**config.mk**
```make
export PLATFORM = asap7
export DESIGN_NAME = uart_tx_scheduler
export DESIGN_NICKNAME = d
export VERILOG_FILES = /design/src/rtl/uart_tx_scheduler.sv
export SDC_FILE = /design/constraint.sdc
export NUM_CORES = 1
export LEC_CHECK = 0
export ABC_AREA = 1
export BUFFER_PORTS_ARGS = -buffer_cell BUFx2_ASAP7_75t_R
export CAP_MARGIN = 20
export CORE_MARGIN = 2
export CORE_UTILIZATION = 40
export CORNER = BC
export CTS_CLUSTER_SIZE = 20
export DETAILED_ROUTE_END_ITERATION = 6
export REMOVE_ABC_BUFFERS = 1
export SYNTH_ARGS = -nofsm -noshare
export SYNTH_HDL_FRONTEND = slang
export SYNTH_SLANG_ARGS = --single-unit
```
**constraint.sdc**
```tcl
# times in ps, capacitances in fF
create_clock -name Clock -period 950 [get_ports Clock]
set_clock_uncertainty 15 [all_clocks]
set_input_delay 190 -clock Clock [delete_from_list [all_inputs] [get_ports Clock]]
set_output_delay 190 -clock Clock [all_outputs]
set_load 1 [all_outputs]
```
**src/rtl/uart_tx_scheduler.sv**
```systemverilog
// Round-robin arbiter sharing one UART transmitter among NREQ byte producers.
// Grants one byte per frame, pulses the transmitter enable, and follows its done flag.
module uart_tx_scheduler #(
    parameter int NREQ    = 4,
    parameter int EN_HOLD = 4,
    parameter int TIMEOUT = 1048575,
    parameter int TO_W    = 20
) (
    input  logic              Clock,
    input  logic              Reset,
    input  logic [NREQ-1:0]   req_valid,
    input  logic [8*NREQ-1:0] req_data,
    output logic [NREQ-1:0]   req_ready,
    input  logic [3:0]        cfg_nbits,
    output logic              uart_tx_en,
    output logic [7:0]        uart_message,
    output logic [3:0]        uart_nbits,
    input  logic              uart_tx_done,
    output logic              busy,
    output logic [2:0]        grant_id,
    output logic              timeout_err
);
    localparam int EW = $clog2(EN_HOLD + 1);

    typedef enum logic [1:0] {S_IDLE, S_START, S_WAIT_DONE, S_WAIT_CLR} state_t;

    state_t          state_q, state_d;
    logic [2:0]      ptr_q, ptr_d;
    logic [2:0]      grant_id_q, grant_id_d;
    logic [7:0]      msg_q, msg_d;
    logic [3:0]      nbits_q, nbits_d;
    logic            tx_en_q, tx_en_d;
    logic            timeout_err_q, timeout_err_d;
    logic            armed_q, armed_d;
    logic [EW-1:0]   en_cnt_q, en_cnt_d;
    logic [TO_W-1:0] to_cnt_q, to_cnt_d;
    logic            done_s1_q, done_s2_q;

    // Requester bytes and valids padded to 8 entries so a 3-bit index is always in range
    logic [7:0] req_byte [8];
    logic [7:0] valid_pad;
    assign valid_pad = 8'(req_valid);

    generate
        for (genvar gi = 0; gi < 8; gi++) begin : g_byte
            if (gi < NREQ) begin : g_used
                assign req_byte[gi] = req_data[8*gi +: 8];
            end else begin : g_pad
                assign req_byte[gi] = 8'h00;
            end
        end
    endgenerate

    logic       sel_found;
    logic [2:0] sel_idx;
    logic [3:0] cand;

    // Descending scan so the candidate closest to ptr wins
    always_comb begin
        sel_found = 1'b0;
        sel_idx   = 3'd0;
        cand      = 4'd0;
        for (int k = NREQ - 1; k >= 0; k--) begin
            cand = {1'b0, ptr_q} + 4'(k);
            if (cand >= 4'(NREQ)) begin
                cand = cand - 4'(NREQ);
            end
            if (valid_pad[cand[2:0]]) begin
                sel_found = 1'b1;
                sel_idx   = cand[2:0];
            end
        end
    end

    logic       grant_now;
    logic [3:0] nbits_clamped;

    assign grant_now     = (state_q == S_IDLE) && sel_found && !Reset;
    assign nbits_clamped = (cfg_nbits == 4'd0 || cfg_nbits > 4'd8) ? 4'd8 : cfg_nbits;

    generate
        for (genvar gi = 0; gi < NREQ; gi++) begin : g_ready
            assign req_ready[gi] = grant_now && (sel_idx == 3'(gi));
        end
    endgenerate

    always_comb begin
        state_d       = state_q;
        ptr_d         = ptr_q;
        grant_id_d    = grant_id_q;
        msg_d         = msg_q;
        nbits_d       = nbits_q;
        tx_en_d       = tx_en_q;
        timeout_err_d = 1'b0;
        armed_d       = armed_q;
        en_cnt_d      = en_cnt_q;
        to_cnt_d      = to_cnt_q;
        case (state_q)
            S_IDLE: begin
                if (grant_now) begin
                    state_d    = S_START;
                    ptr_d      = (sel_idx == 3'(NREQ - 1)) ? 3'd0 : sel_idx + 3'd1;
                    grant_id_d = sel_idx;
                    msg_d      = req_byte[sel_idx];
                    nbits_d    = nbits_clamped;
                    tx_en_d    = 1'b1;
                    en_cnt_d   = '0;
                    armed_d    = 1'b0;
                end
            end
            S_START: begin
                // A done level left over from a previous frame must fall before a rise counts
                if (!done_s2_q) begin
                    armed_d = 1'b1;
                end
                if (en_cnt_q == EW'(EN_HOLD - 1)) begin
                    tx_en_d  = 1'b0;
                    state_d  = S_WAIT_DONE;
                    to_cnt_d = '0;
                end else begin
                    en_cnt_d = en_cnt_q + EW'(1);
                end
            end
            S_WAIT_DONE: begin
                to_cnt_d = to_cnt_q + TO_W'(1);
                if (!done_s2_q) begin
                    armed_d = 1'b1;
                end
                if (to_cnt_q == TO_W'(TIMEOUT - 1)) begin
                    timeout_err_d = 1'b1;
                    state_d       = S_IDLE;
                end else if (done_s2_q && armed_q) begin
                    state_d = S_WAIT_CLR;
                end
            end
            S_WAIT_CLR: begin
                to_cnt_d = to_cnt_q + TO_W'(1);
                if (to_cnt_q == TO_W'(TIMEOUT - 1)) begin
                    timeout_err_d = 1'b1;
                    state_d       = S_IDLE;
                end else if (!done_s2_q) begin
                    state_d = S_IDLE;
                end
            end
            default: state_d = S_IDLE;
        endcase
    end

    always_ff @(posedge Clock or posedge Reset) begin
        if (Reset) begin
            state_q       <= S_IDLE;
            ptr_q         <= 3'd0;
            grant_id_q    <= 3'd0;
            msg_q         <= 8'h00;
            nbits_q       <= 4'd0;
            tx_en_q       <= 1'b0;
            timeout_err_q <= 1'b0;
            armed_q       <= 1'b0;
            en_cnt_q      <= '0;
            to_cnt_q      <= '0;
            done_s1_q     <= 1'b0;
            done_s2_q     <= 1'b0;
        end else begin
            state_q       <= state_d;
            ptr_q         <= ptr_d;
            grant_id_q    <= grant_id_d;
            msg_q         <= msg_d;
            nbits_q       <= nbits_d;
            tx_en_q       <= tx_en_d;
            timeout_err_q <= timeout_err_d;
            armed_q       <= armed_d;
            en_cnt_q      <= en_cnt_d;
            to_cnt_q      <= to_cnt_d;
            done_s1_q     <= uart_tx_done;
            done_s2_q     <= done_s1_q;
        end
    end

    assign uart_tx_en   = tx_en_q;
    assign uart_message = msg_q;
    assign uart_nbits   = nbits_q;
    assign grant_id     = grant_id_q;
    assign timeout_err  = timeout_err_q;
    assign busy         = (state_q != S_IDLE);

endmodule

```
== Word level (Yosys, flattened, before mapping) ==
Cells that the tools add are included.

* Word-level logic and storage cells: 116
* Bits in read-only memories: 0
* Latch bits: 0
* Register bits: 48
* Output and inout bits: 22
* RAM bits: 0
* Input bits: 43
* Memories kept: 0

* Muxes and demuxes: 45
* Shift operators: 0
* Add/sub/neg operators: 10
* Equality and inequality tests: 14
* Bitwise logic cells: 1
* Divide/modulo/power cells: 0
* Magnitude comparators: 10
* Reductions and logical operators: 24
* Multiply operators: 0

{| class="wikitable"
|+ Operators with widths
! kind !! number
|-
| one-hot mux 20 bit (2 select lines) || 1
|-
| two-way mux 3 bit || 11
|-
| binary-select mux 8 bit (select 3 bit) || 1
|-
| adder 20 x 1 -> 20 bit (second input constant) || 1
|-
| equality test 20 bit (second input constant) || 1
|-
| two-way mux 20 bit || 1
|-
| less-than comparator 3 x 4 -> 1 bit (second input constant) || 4
|-
| two-way mux 8 bit || 2
|-
| two-way mux 1 bit || 14
|-
| binary-select mux 1 bit (select 3 bit) || 4
|-
| >= comparator 4 x 3 -> 1 bit (second input constant) || 3
|-
| two-way mux 2 bit || 6
|-
| subtractor 3 bit (second input constant) || 4
|-
| equality test 3 x 2 -> 1 bit (second input constant) || 3
|-
| AND reduction 3 bit || 3
|-
| adder 3 x 2 -> 4 bit (second input constant) || 2
|-
| != test 2 bit (second input constant) || 4
|-
| one-hot mux 2 bit (4 select lines) || 1
|-
| nonzero test 2 bit || 4
|-
| logical AND 1 bit || 7
|-
| adder 3 x 1 -> 3 bit (second input constant) || 2
|-
| != test 3 bit (second input constant) || 2
|-
| one-hot mux 3 bit (2 select lines) || 1
|-
| adder 3 x 1 -> 4 bit (second input constant) || 1
|-
| other kinds (17) || 21
|}

== Longest topological paths before layout ==
Gate-level depths: netlist of the first run.

* Word-level depth: 13
* Depth in mapped cells: 13
* Mapped depth without buffers: 12

== Least setup slack after synthesis of the first run ==
OpenSTA, ideal clock, no wires.

* Path kind: input to output
* From: input Reset
* To: output req_ready[0]
* Required time: 745.0 ps
* Slack: 358.5 ps
* Stages: 4
* Buffers on the path: 1
* Arrival: 386.5 ps
* Cells stage by stage: INVx1 NAND3x2 BUFx2 NOR2x1

* Cells in the longest elaborated chain, start to end: 3

{| class="wikitable"
|+ RTL lines
! element !! line !! source
|-
| start, declared || 10 || <nowiki>input logic Reset,</nowiki>
|-
| logical NOT 1 bit (no source line) || -- ||
|-
| logical AND 1 bit || 78 || <nowiki>assign grant_now = (state_q == S_IDLE) && sel_found && !Reset;</nowiki>
|-
| logical AND 1 bit || 83 || <nowiki>assign req_ready[gi] = grant_now && (sel_idx == 3'(gi));</nowiki>
|-
| end, declared || 13 || <nowiki>output logic [NREQ-1:0] req_ready,</nowiki>
|}

Every way passes these cells.

== Worst setup path after layout of the first run ==
* From: input Reset
* To: output req_ready[2]

Same word-level chain as after synthesis.

==> results of run 1 <==
flip-flops by register name, indices dropped and copies added, names as in the netlist:
signal        flops
armed_q           1
done_s1_q         1
done_s2_q         1
en_cnt_q          3
grant_id          2
ptr_q             2
state_q           2
timeout_err       1
to_cnt_q         20
uart_message      8
uart_nbits        4
uart_tx_en        1
worst max-delay path, delay by kind of cell:
family | cells | cell delay, ps
simple gates | 3 | 107
buf+inv | 5 | 109
per-stage QoR:
stage	worst slack, ps	instance area, um^2	utilization [%]	total power [W]
3_3_place_gp	323.1	55.20	48.30	0.0004225
4_1_cts	319.2	56.19	49.16	0.0004712
5_1_grt	298.0	56.19	49.16	0.0004892
2_1_floorplan	297.2	48.25	-	0.0003763
3_5_place_dp	319.6	55.20	48.30	0.0004226
6_report	315.9	56.19	49.16	0.0004667
power groups by stage:
stage	Sequential, W	Clock, W	Combinational (W)
after floorplan	0.000109	0	0.000268
after global placement	0.000111	0	0.000312
after detailed placement	0.000111	0	0.000312
after CTS	0.000109	0.0000498	0.000313
after global routing	0.000110	0.0000518	0.000327
final	0.000109	0.0000487	0.000310
per-layer routing:
| metal | global-route usage, % | up-vias | wire [um] |
|---|---|---|---|
| M2 | 9.812 | 1821 | 321 |
| M5 | 1.439 | 0 | 27 |
| M4 | 3.251 | 33 | 113 |
| M6 | 0 | 0 | 0 |
| M3 | 10.40 | 138 | 451 |
| M7 | 0 | - | 0 |
| M1 | - | 1350 | - |
cells in the mapped netlist (all sizes together):
cell       instances  area, um^2
OA21               6      0.6124
TIEHI              1     0.04374
XNOR2              1      0.1604
AO32               3      0.3499
AND5               2      0.2333
AND4               2      0.2041
AND2              18       1.633
NOR2              34       3.441
AOI22              1      0.1458
AO21              23       2.012
XOR2               1      0.1750
OR2                1     0.08748
NAND3             18       3.018
AOI21             23       2.683
AOI221             1      0.2041
OR5                1      0.1166
DFFASRHQN         46       17.44
OA211              1      0.1166
TIELO              1     0.04374
AND3              27       2.362
INV               69       3.135
NAND2             42       3.907
BUF               13       1.589
OR4                3      0.3062
OAI21             33       3.849
path summary, 6_finish.rpt:
path	end	start	slack, ps
max in group asynchronous	to_cnt_q[18]	Reset	729
setup / recovery	req_ready[2]	Reset	316
hold / removal	done_s2_q	done_s1_q	16
hold reg to reg	done_s2_q	done_s1_q	16
setup reg to reg	grant_id[0]	ptr_q[0]	586
min in group asynchronous	uart_nbits[1]	Reset	159
layout make-up:
cell class | instances | area, um^2 | share of cell area (%)
Clock buffer | 8 | 0.9914 | 1.764
Inverter | 69 | 3.135 | 5.579
Multi-Input combinational cell | 241 | 25.62 | 45.59
Sequential cell | 46 | 17.44 | 31.03
Tap cell | 78 | 2.274 | 4.048
Tie cell | 47 | 2.056 | 3.659
Timing Repair Buffer | 64 | 4.680 | 8.329
cell families after synthesis:
family          synth area share [%]
other cells                   0.1828
simple gates                   31.98
compound gates                 20.83
buf+inv                        9.869
flops                          36.43
xor+xnor                      0.7006
==> metrics.csv, run 1 <==
stage,metric,value,unit
status,status,completed,
yosys,ys_warn_count,1,
sta,finalMaxSlewViolations,0,
clock_network,clock_sinks,46,
clock_network,cts_tree,done,
placement,dp_cells,545,
critical_path,required,745,ps
sta,rsz0062_at_grt,false,
power_and_ir_drop,power.share.clock,10.4,%
floorplan,rows,39,
power_and_ir_drop,seq_power_share,23.3,%
sta,max_freq,1.577,GHz
drt,via_count,3342,
critical_path,cp_slowest_cell,NAND3x2,
critical_path,r2r_cells,8,
global_route,grt_use_total,5.101,%
floorplan,io_pins,65,
floorplan,fp.dieH,14.94,um
power_and_ir_drop,switching_share,50.71,%
yosys,ys_seq_area_share,36.43,%
drt,drtAntennaViolNets,0,
finish,synthToLayoutAreaGrowth,17.39,%
drt,routed_via_density,6.043,
floorplan,coreArea,114.3,um^2
placement,port_buffers,63,
sta,setup-violations-final,0,
power_and_ir_drop,leakagePower,27.44,nW
drt,drt_iter0_drc,37,
hold_path,holdPathStages,1,
finish,num-nets-final,517,
global_route,grt_pass1_wl,1540,um
clock_network,cts-root-buf,BUFx4,
sta,final.min_clock_period,634.1,ps
power_and_ir_drop,combPwrFrac,66.3,%
power_and_ir_drop,p_int,0.0002300,W
sta,tns,0,ps
drt,drc,0,
flow_run,max_cap_viol_count,0,
global_route,grt_overflow,0,
power_and_ir_drop,power_switching,0.0002367,W
clock_network,cts-resized-gates,0,
clock_network,cts_setup_buffers,0,
sta,tightest_slew,131.6,ps
critical_path,max_stage_delay,71,ps
critical_path,start_kind,input pin,
clock_network,clk_pin_slew,19,ps
clock_network,clk-insertion-delay-late,43,ps
finish,nFillCells,632,
sta,slew_headroom,58.86,%
finish,final_cell_mix,"64 x BUFx2, 63 x INVx1, 46 x DFFASRHQNx1, 46 x TIEHIx1, 38 x NAND2x1",
sta,hold_slack,16.25,ps
critical_path,path_class,input pin to output port,
critical_path,critPathMaxFanout,48,
finish,antenna_cells,0,
placement,dp_hpwl,749,um
critical_path,path_common_cell,BUFx2,
drt,wl,913,um
drt,wire_per_inst,1.651,um
floorplan,die_area,223.2,um^2
yosys,syn_area_per_cell,0.1290,um^2
global_route,grt_max_degree,49,
clock_network,cts_hold_buffers,0,
finish,drive_above_1_share,24.84,%
power_and_ir_drop,vdd_drop_max,0.002164,V
yosys,netlist_area,47.87,um^2
floorplan,start_util,41.88,%
finish,finalNonFillerCells,553,
clock_network,h-tree-depth,2,
yosys,ys_types,35,
drt,drtPass1Iterations,3,
critical_path,cp_cell_sequence,"BUFx2, INVx1, BUFx3, NAND3x2, INVx3, NAND2x1, NOR2x1, BUFx2",
clock_network,cts_inserted_buffers,5,
finish,final_common_cell,BUFx2,
power_and_ir_drop,p_per_area,8306,mW/mm^2
hold_path,hold_path.class,register to register,
yosys,netlist_instances,371,
placement,gp_congestion,0.5520,
yosys,ys_ff_latch,46,
global_route,grt_pass1_vias,3222,
floorplan,die_width,14.94,um
sta,finalHoldViolations,0,
sta,post-route-period-util,66.74,%
critical_path,cp-end-kind,output port,
critical_path,cp.arrival,429,ps
clock_network,clock_path_buffers,2,
(Power assumes the default switching activity.)
==> run 2: changes to the inputs <==
--- a/config.mk
+++ b/config.mk
@@ -5,7 +5,7 @@
 export SDC_FILE = /design/constraint.sdc
 export NUM_CORES = 1
 export LEC_CHECK = 0
-export ABC_AREA = 1
+export ABC_AREA = 0
 export BUFFER_PORTS_ARGS = -buffer_cell BUFx2_ASAP7_75t_R
 export CAP_MARGIN = 20
 export CORE_MARGIN = 2
@@ -13,6 +13,7 @@
 export CORNER = BC
 export CTS_CLUSTER_SIZE = 20
 export DETAILED_ROUTE_END_ITERATION = 6
+export PLACE_DENSITY = 0.65
 export REMOVE_ABC_BUFFERS = 1
 export SYNTH_ARGS = -nofsm -noshare
 export SYNTH_HDL_FRONTEND = slang
==> constraint.sdc (replaced) <==
# times in ps, capacitances in fF
create_clock -name Clock -period 559 [get_ports Clock]
set_clock_uncertainty 15 [all_clocks]
set_input_delay 111.8 -clock Clock [delete_from_list [all_inputs] [get_ports Clock]]
set_output_delay 111.8 -clock Clock [all_outputs]
set_load 1 [all_outputs]
==> run 2 against run 1 <==
First-iteration DRC count rose by 84%; critical path depth did not move; global-route usage fell by 0.077 points; sequential share of layout area rose by 6.6 points; flip-flop and latch count did not move; largest power group unchanged.
==> metrics.csv, run 2 <==
stage,metric,value,unit,change
status,status,completed,,unchanged
clock_network,clock_sinks,46,,unchanged
sta,tightest_slew,119.9,ps,was 131.6 ps
clock_network,cts-root-buf,BUFx2,,was BUFx4
sta,tns,0,ps,unchanged
critical_path,required,432,ps,was 745 ps
yosys,netlist_area,37.85,um^2,was 47.87 um^2
sta,fin_ws,155.9,ps,was 315.9 ps
power_and_ir_drop,finalPower,0.0004786,W,was 0.0004667 W
yosys,synth.area.top_cells,"DFFASRHQNx1 46%, OA211x2 6.5%, INVx1 6.0%",,"was DFFASRHQNx1 36%, OAI21x1 8.0%, NAND2x1 6.9%"
critical_path,critPathMaxFanout,37,,was 48
finish,max_flop_register,to_cnt_q,,unchanged
sta,rsz0062_at_grt,false,,unchanged
flow_run,max_cap_viol_count,0,,unchanged
drt,via_count,2744,,"was 3,342"
drt,drtPass1Iterations,4,,was 3
yosys,async_reset_ff_share,100.0,%,unchanged
global_route,grt_max_degree,47,,was 49
power_and_ir_drop,p_int,0.0002974,W,was 0.0002300 W
drt,drt_iter0_drc,68,,was 37
global_route,grt_pass1_vias,2528,,"was 3,222"
power_and_ir_drop,leakagePower,21.45,nW,was 27.44 nW
power_and_ir_drop,switching_share,37.87,%,was 50.71%
global_route,grt_use_total,5.023,%,was 5.101%
clock_network,cts_hold_buffers,0,,unchanged
finish,nFillCells,483,,was 632
power_and_ir_drop,combPwrFrac,42.8,%,was 66.3%
floorplan,die_width,13.73,um,was 14.94 um
finish,num-nets-final,420,,was 517
yosys,ys_types,31,,was 35
finish,largest_reg_flops,20,,unchanged
floorplan,fp.dieH,13.73,um,was 14.94 um
drt,drtAntennaViolNets,0,,unchanged
clock_network,cts-resized-gates,0,,unchanged
yosys,ys_warn_count,1,,unchanged
power_and_ir_drop,vdd_drop_max,0.003343,V,was 0.002164 V
placement,dp_hpwl,589,um,was 749 um
sta,post-route-period-util,72.11,%,
sta,finalHoldViolations,0,,unchanged
critical_path,crit_start,req_valid[0],,was Reset
placement,pre_cts_ws,158.3,ps,was 319.6 ps
clock_network,cts_tree,done,,unchanged
finish,drive_above_1_share,32.80,%,was 24.84%
critical_path,r2r-start,state_q[1],,was ptr_q[0]
yosys,syn_area_per_cell,0.1381,um^2,was 0.1290 um^2
critical_path,path_class,input pin to output port,,unchanged
sta,setup-violations-final,0,,unchanged
floorplan,coreArea,91.34,um^2,was 114.3 um^2
finish,final_common_cell,BUFx2,,unchanged
yosys,yosysTopAreaCellShare,46.07,%,was 36.43%
power_and_ir_drop,seq_power_share,40.7,%,was 23.3%
clock_network,clk-insertion-delay-late,42,ps,was 43 ps
yosys,yosys-top-cells-count,"52 x INVx1, 46 x DFFASRHQNx1, 23 x NAND2x1, 21 x OA211x2, 18 x AND3x1",,"was 63 x INVx1, 46 x DFFASRHQNx1, 38 x NAND2x1, 33 x OAI21x1, 27 x AND3x1"
finish,synthToLayoutAreaGrowth,22.50,%,was 17.39%
yosys,ys_seq_area_share,46.07,%,was 36.43%
finish,seq_area,17.44,um^2,unchanged
placement,dpl-instance-area,45.46,um^2,was 55.20 um^2
yosys,netlist_instances,274,,was 371
critical_path,r2r_cells,6,,was 8
global_route,grt_overflow,0,,unchanged
hold_path,hold_path.class,register to register,,unchanged
clock_network,cts_setup_buffers,0,,unchanged
clock_network,clock_path_buffers,2,,unchanged
placement,gp_congestion,0.5627,,was 0.5520
finish,final_cell_mix,"68 x BUFx2, 52 x INVx1, 46 x DFFASRHQNx1, 46 x TIEHIx1, 23 x NAND2x1",,"was 64 x BUFx2, 63 x INVx1, 46 x DFFASRHQNx1, 46 x TIEHIx1, 38 x NAND2x1"
drt,drc,0,,unchanged
yosys,ys_ff_latch,46,,unchanged
finish,multiInputGateArea,16.72,um^2,was 25.62 um^2
yosys,yosysMostFrequentCell,INVx1,,unchanged
clock_network,h-tree-depth,2,,unchanged
global_route,grt_pass1_wl,1267,um,was 1540 um
critical_path,cp.arrival,276,ps,was 429 ps
power_and_ir_drop,power.share.clock,16.5,%,was 10.4%
sta,max_freq,2.481,GHz,
critical_path,crit_path_end,req_ready[1],,was req_ready[2]
floorplan,rows,35,,was 39
yosys,ys.flop_type,DFFASRHQNx1,,unchanged
sta,finalMaxSlewViolations,0,,unchanged
critical_path,start_kind,input pin,,unchanged
sta,hold_slack,16.62,ps,was 16.25 ps
power_and_ir_drop,p_per_area,10320,mW/mm^2,was 8306 mW/mm^2
power_and_ir_drop,power_switching,0.0001813,W,was 0.0002367 W
critical_path,r2r-end,to_cnt_q[15],,was grant_id[0]
clock_network,clk_pin_slew,30,ps,was 19 ps
critical_path,cp-end-kind,output port,,unchanged
floorplan,io_pins,65,,unchanged
drt,wl,782,um,was 913 um
drt,routed_via_density,6.125,,was 6.043
yosys,yosysTopAreaCell,DFFASRHQNx1,,unchanged
placement,port_buffers,63,,unchanged
floorplan,start_util,41.44,%,was 41.88%
clock_network,cts_inserted_buffers,5,,unchanged
critical_path,rrSetupSlack,212,ps,was 586 ps
floorplan,die_area,188.4,um^2,was 223.2 um^2
finish,antenna_cells,0,,unchanged
finish,final_area,46.36,um^2,was 56.19 um^2
drt,wire_per_inst,1.746,um,was 1.651 um
sta,slew_headroom,62.54,%,was 58.86%
sta,final.min_clock_period,403.1,ps,
==> run 2: changes by cell type in the layout (fill, tap and decap cells not counted), moves of 7 or more <==
| cell | previous run | this run |
|---|---|---|
| AND3x1 | 27 | 18 |
| AOI21x1 | 23 | 4 |
| AOI211x1 | 0 | 8 |
| OA211x2 | 1 | 21 |
| NOR2x1 | 26 | 6 |
| XOR2x2 | 0 | 7 |
| INVx1 | 63 | 52 |
| OAI21x1 | 33 | 9 |
| OR3x1 | 0 | 15 |
| NAND3x1 | 17 | 1 |
| NAND2x1 | 38 | 23 |
| AND2x2 | 17 | 9 |
| AO21x1 | 23 | 13 |
| NOR2x2 | 8 | 0 |
==> run 2: kinds of logic after synthesis <==
kind of cell	Yosys count	synth area share, %
DFF	46	46.07
other	2	0.2311
xor gates and xnor gates	8	3.390
AOI/OAI and AO/OA	65	20.53
buffers and inverters	68	9.515
and+or+nand+nor	85	20.26
==> run 2: critical path: stages <==
cell      delay (ps)
BUFx2             16
AND2x2            16
AO21x1            16
AOI221x1          12
BUFx3             41
AND2x2            29
AND2x2            16
BUFx2             13
==> run 2: cell type report <==
type / instances / share of cell area, %
Sequential cell: 46 / 37.61
Multi-Input combinational cell: 158 / 36.07
Timing Repair Buffer: 66 / 10.47
Inverter: 53 / 5.063
Tie cell: 47 / 4.434
Tap cell: 70 / 4.403
Clock buffer: 7 / 1.792
Clock inverter: 1 / 0.1572
==> run 2: worst min-delay path by stage <==
stage	slack, ps	startpoint	to	cells past startpoint
detailed placement	16	done_s1_q	done_s2_q	1
CTS	17	done_s1_q	done_s2_q	1
floorplan	16	done_s1_q	done_s2_q	1
global route	18	done_s1_q	done_s2_q	1
finish	17	done_s1_q	done_s2_q	1
global placement	16	done_s1_q	done_s2_q	1
==> run 2: metal layers <==
layer | up-vias | wire length, um | GRT usage [%]
M1 | 1068 | - | -
M2 | 1495 | 342 | 12.45
M3 | 151 | 335 | 8.656
M4 | 30 | 65 | 1.668
M5 | 0 | 38 | 1.939
M6 | 0 | 0 | 0
M7 | - | 0 | 0
==> run 2: through the flow <==
step	std cells	utilization (%)
after floorplan	304	-
after global placement	440	49.77
after detailed placement	440	49.77
after CTS	448	50.76
after global routing	448	50.76
final	448	50.76
==> run 2: power groups by stage <==
stage	sequential (W)	combinational, W	clock (W)
6_report	0.000195	0.000205	0.0000789
5_1_grt	0.000198	0.000218	0.0000848
4_1_cts	0.000195	0.000207	0.0000810
3_5_place_dp	0.000199	0.000207	0
3_3_place_gp	0.000199	0.000205	0
2_1_floorplan	0.000194	0.000160	0
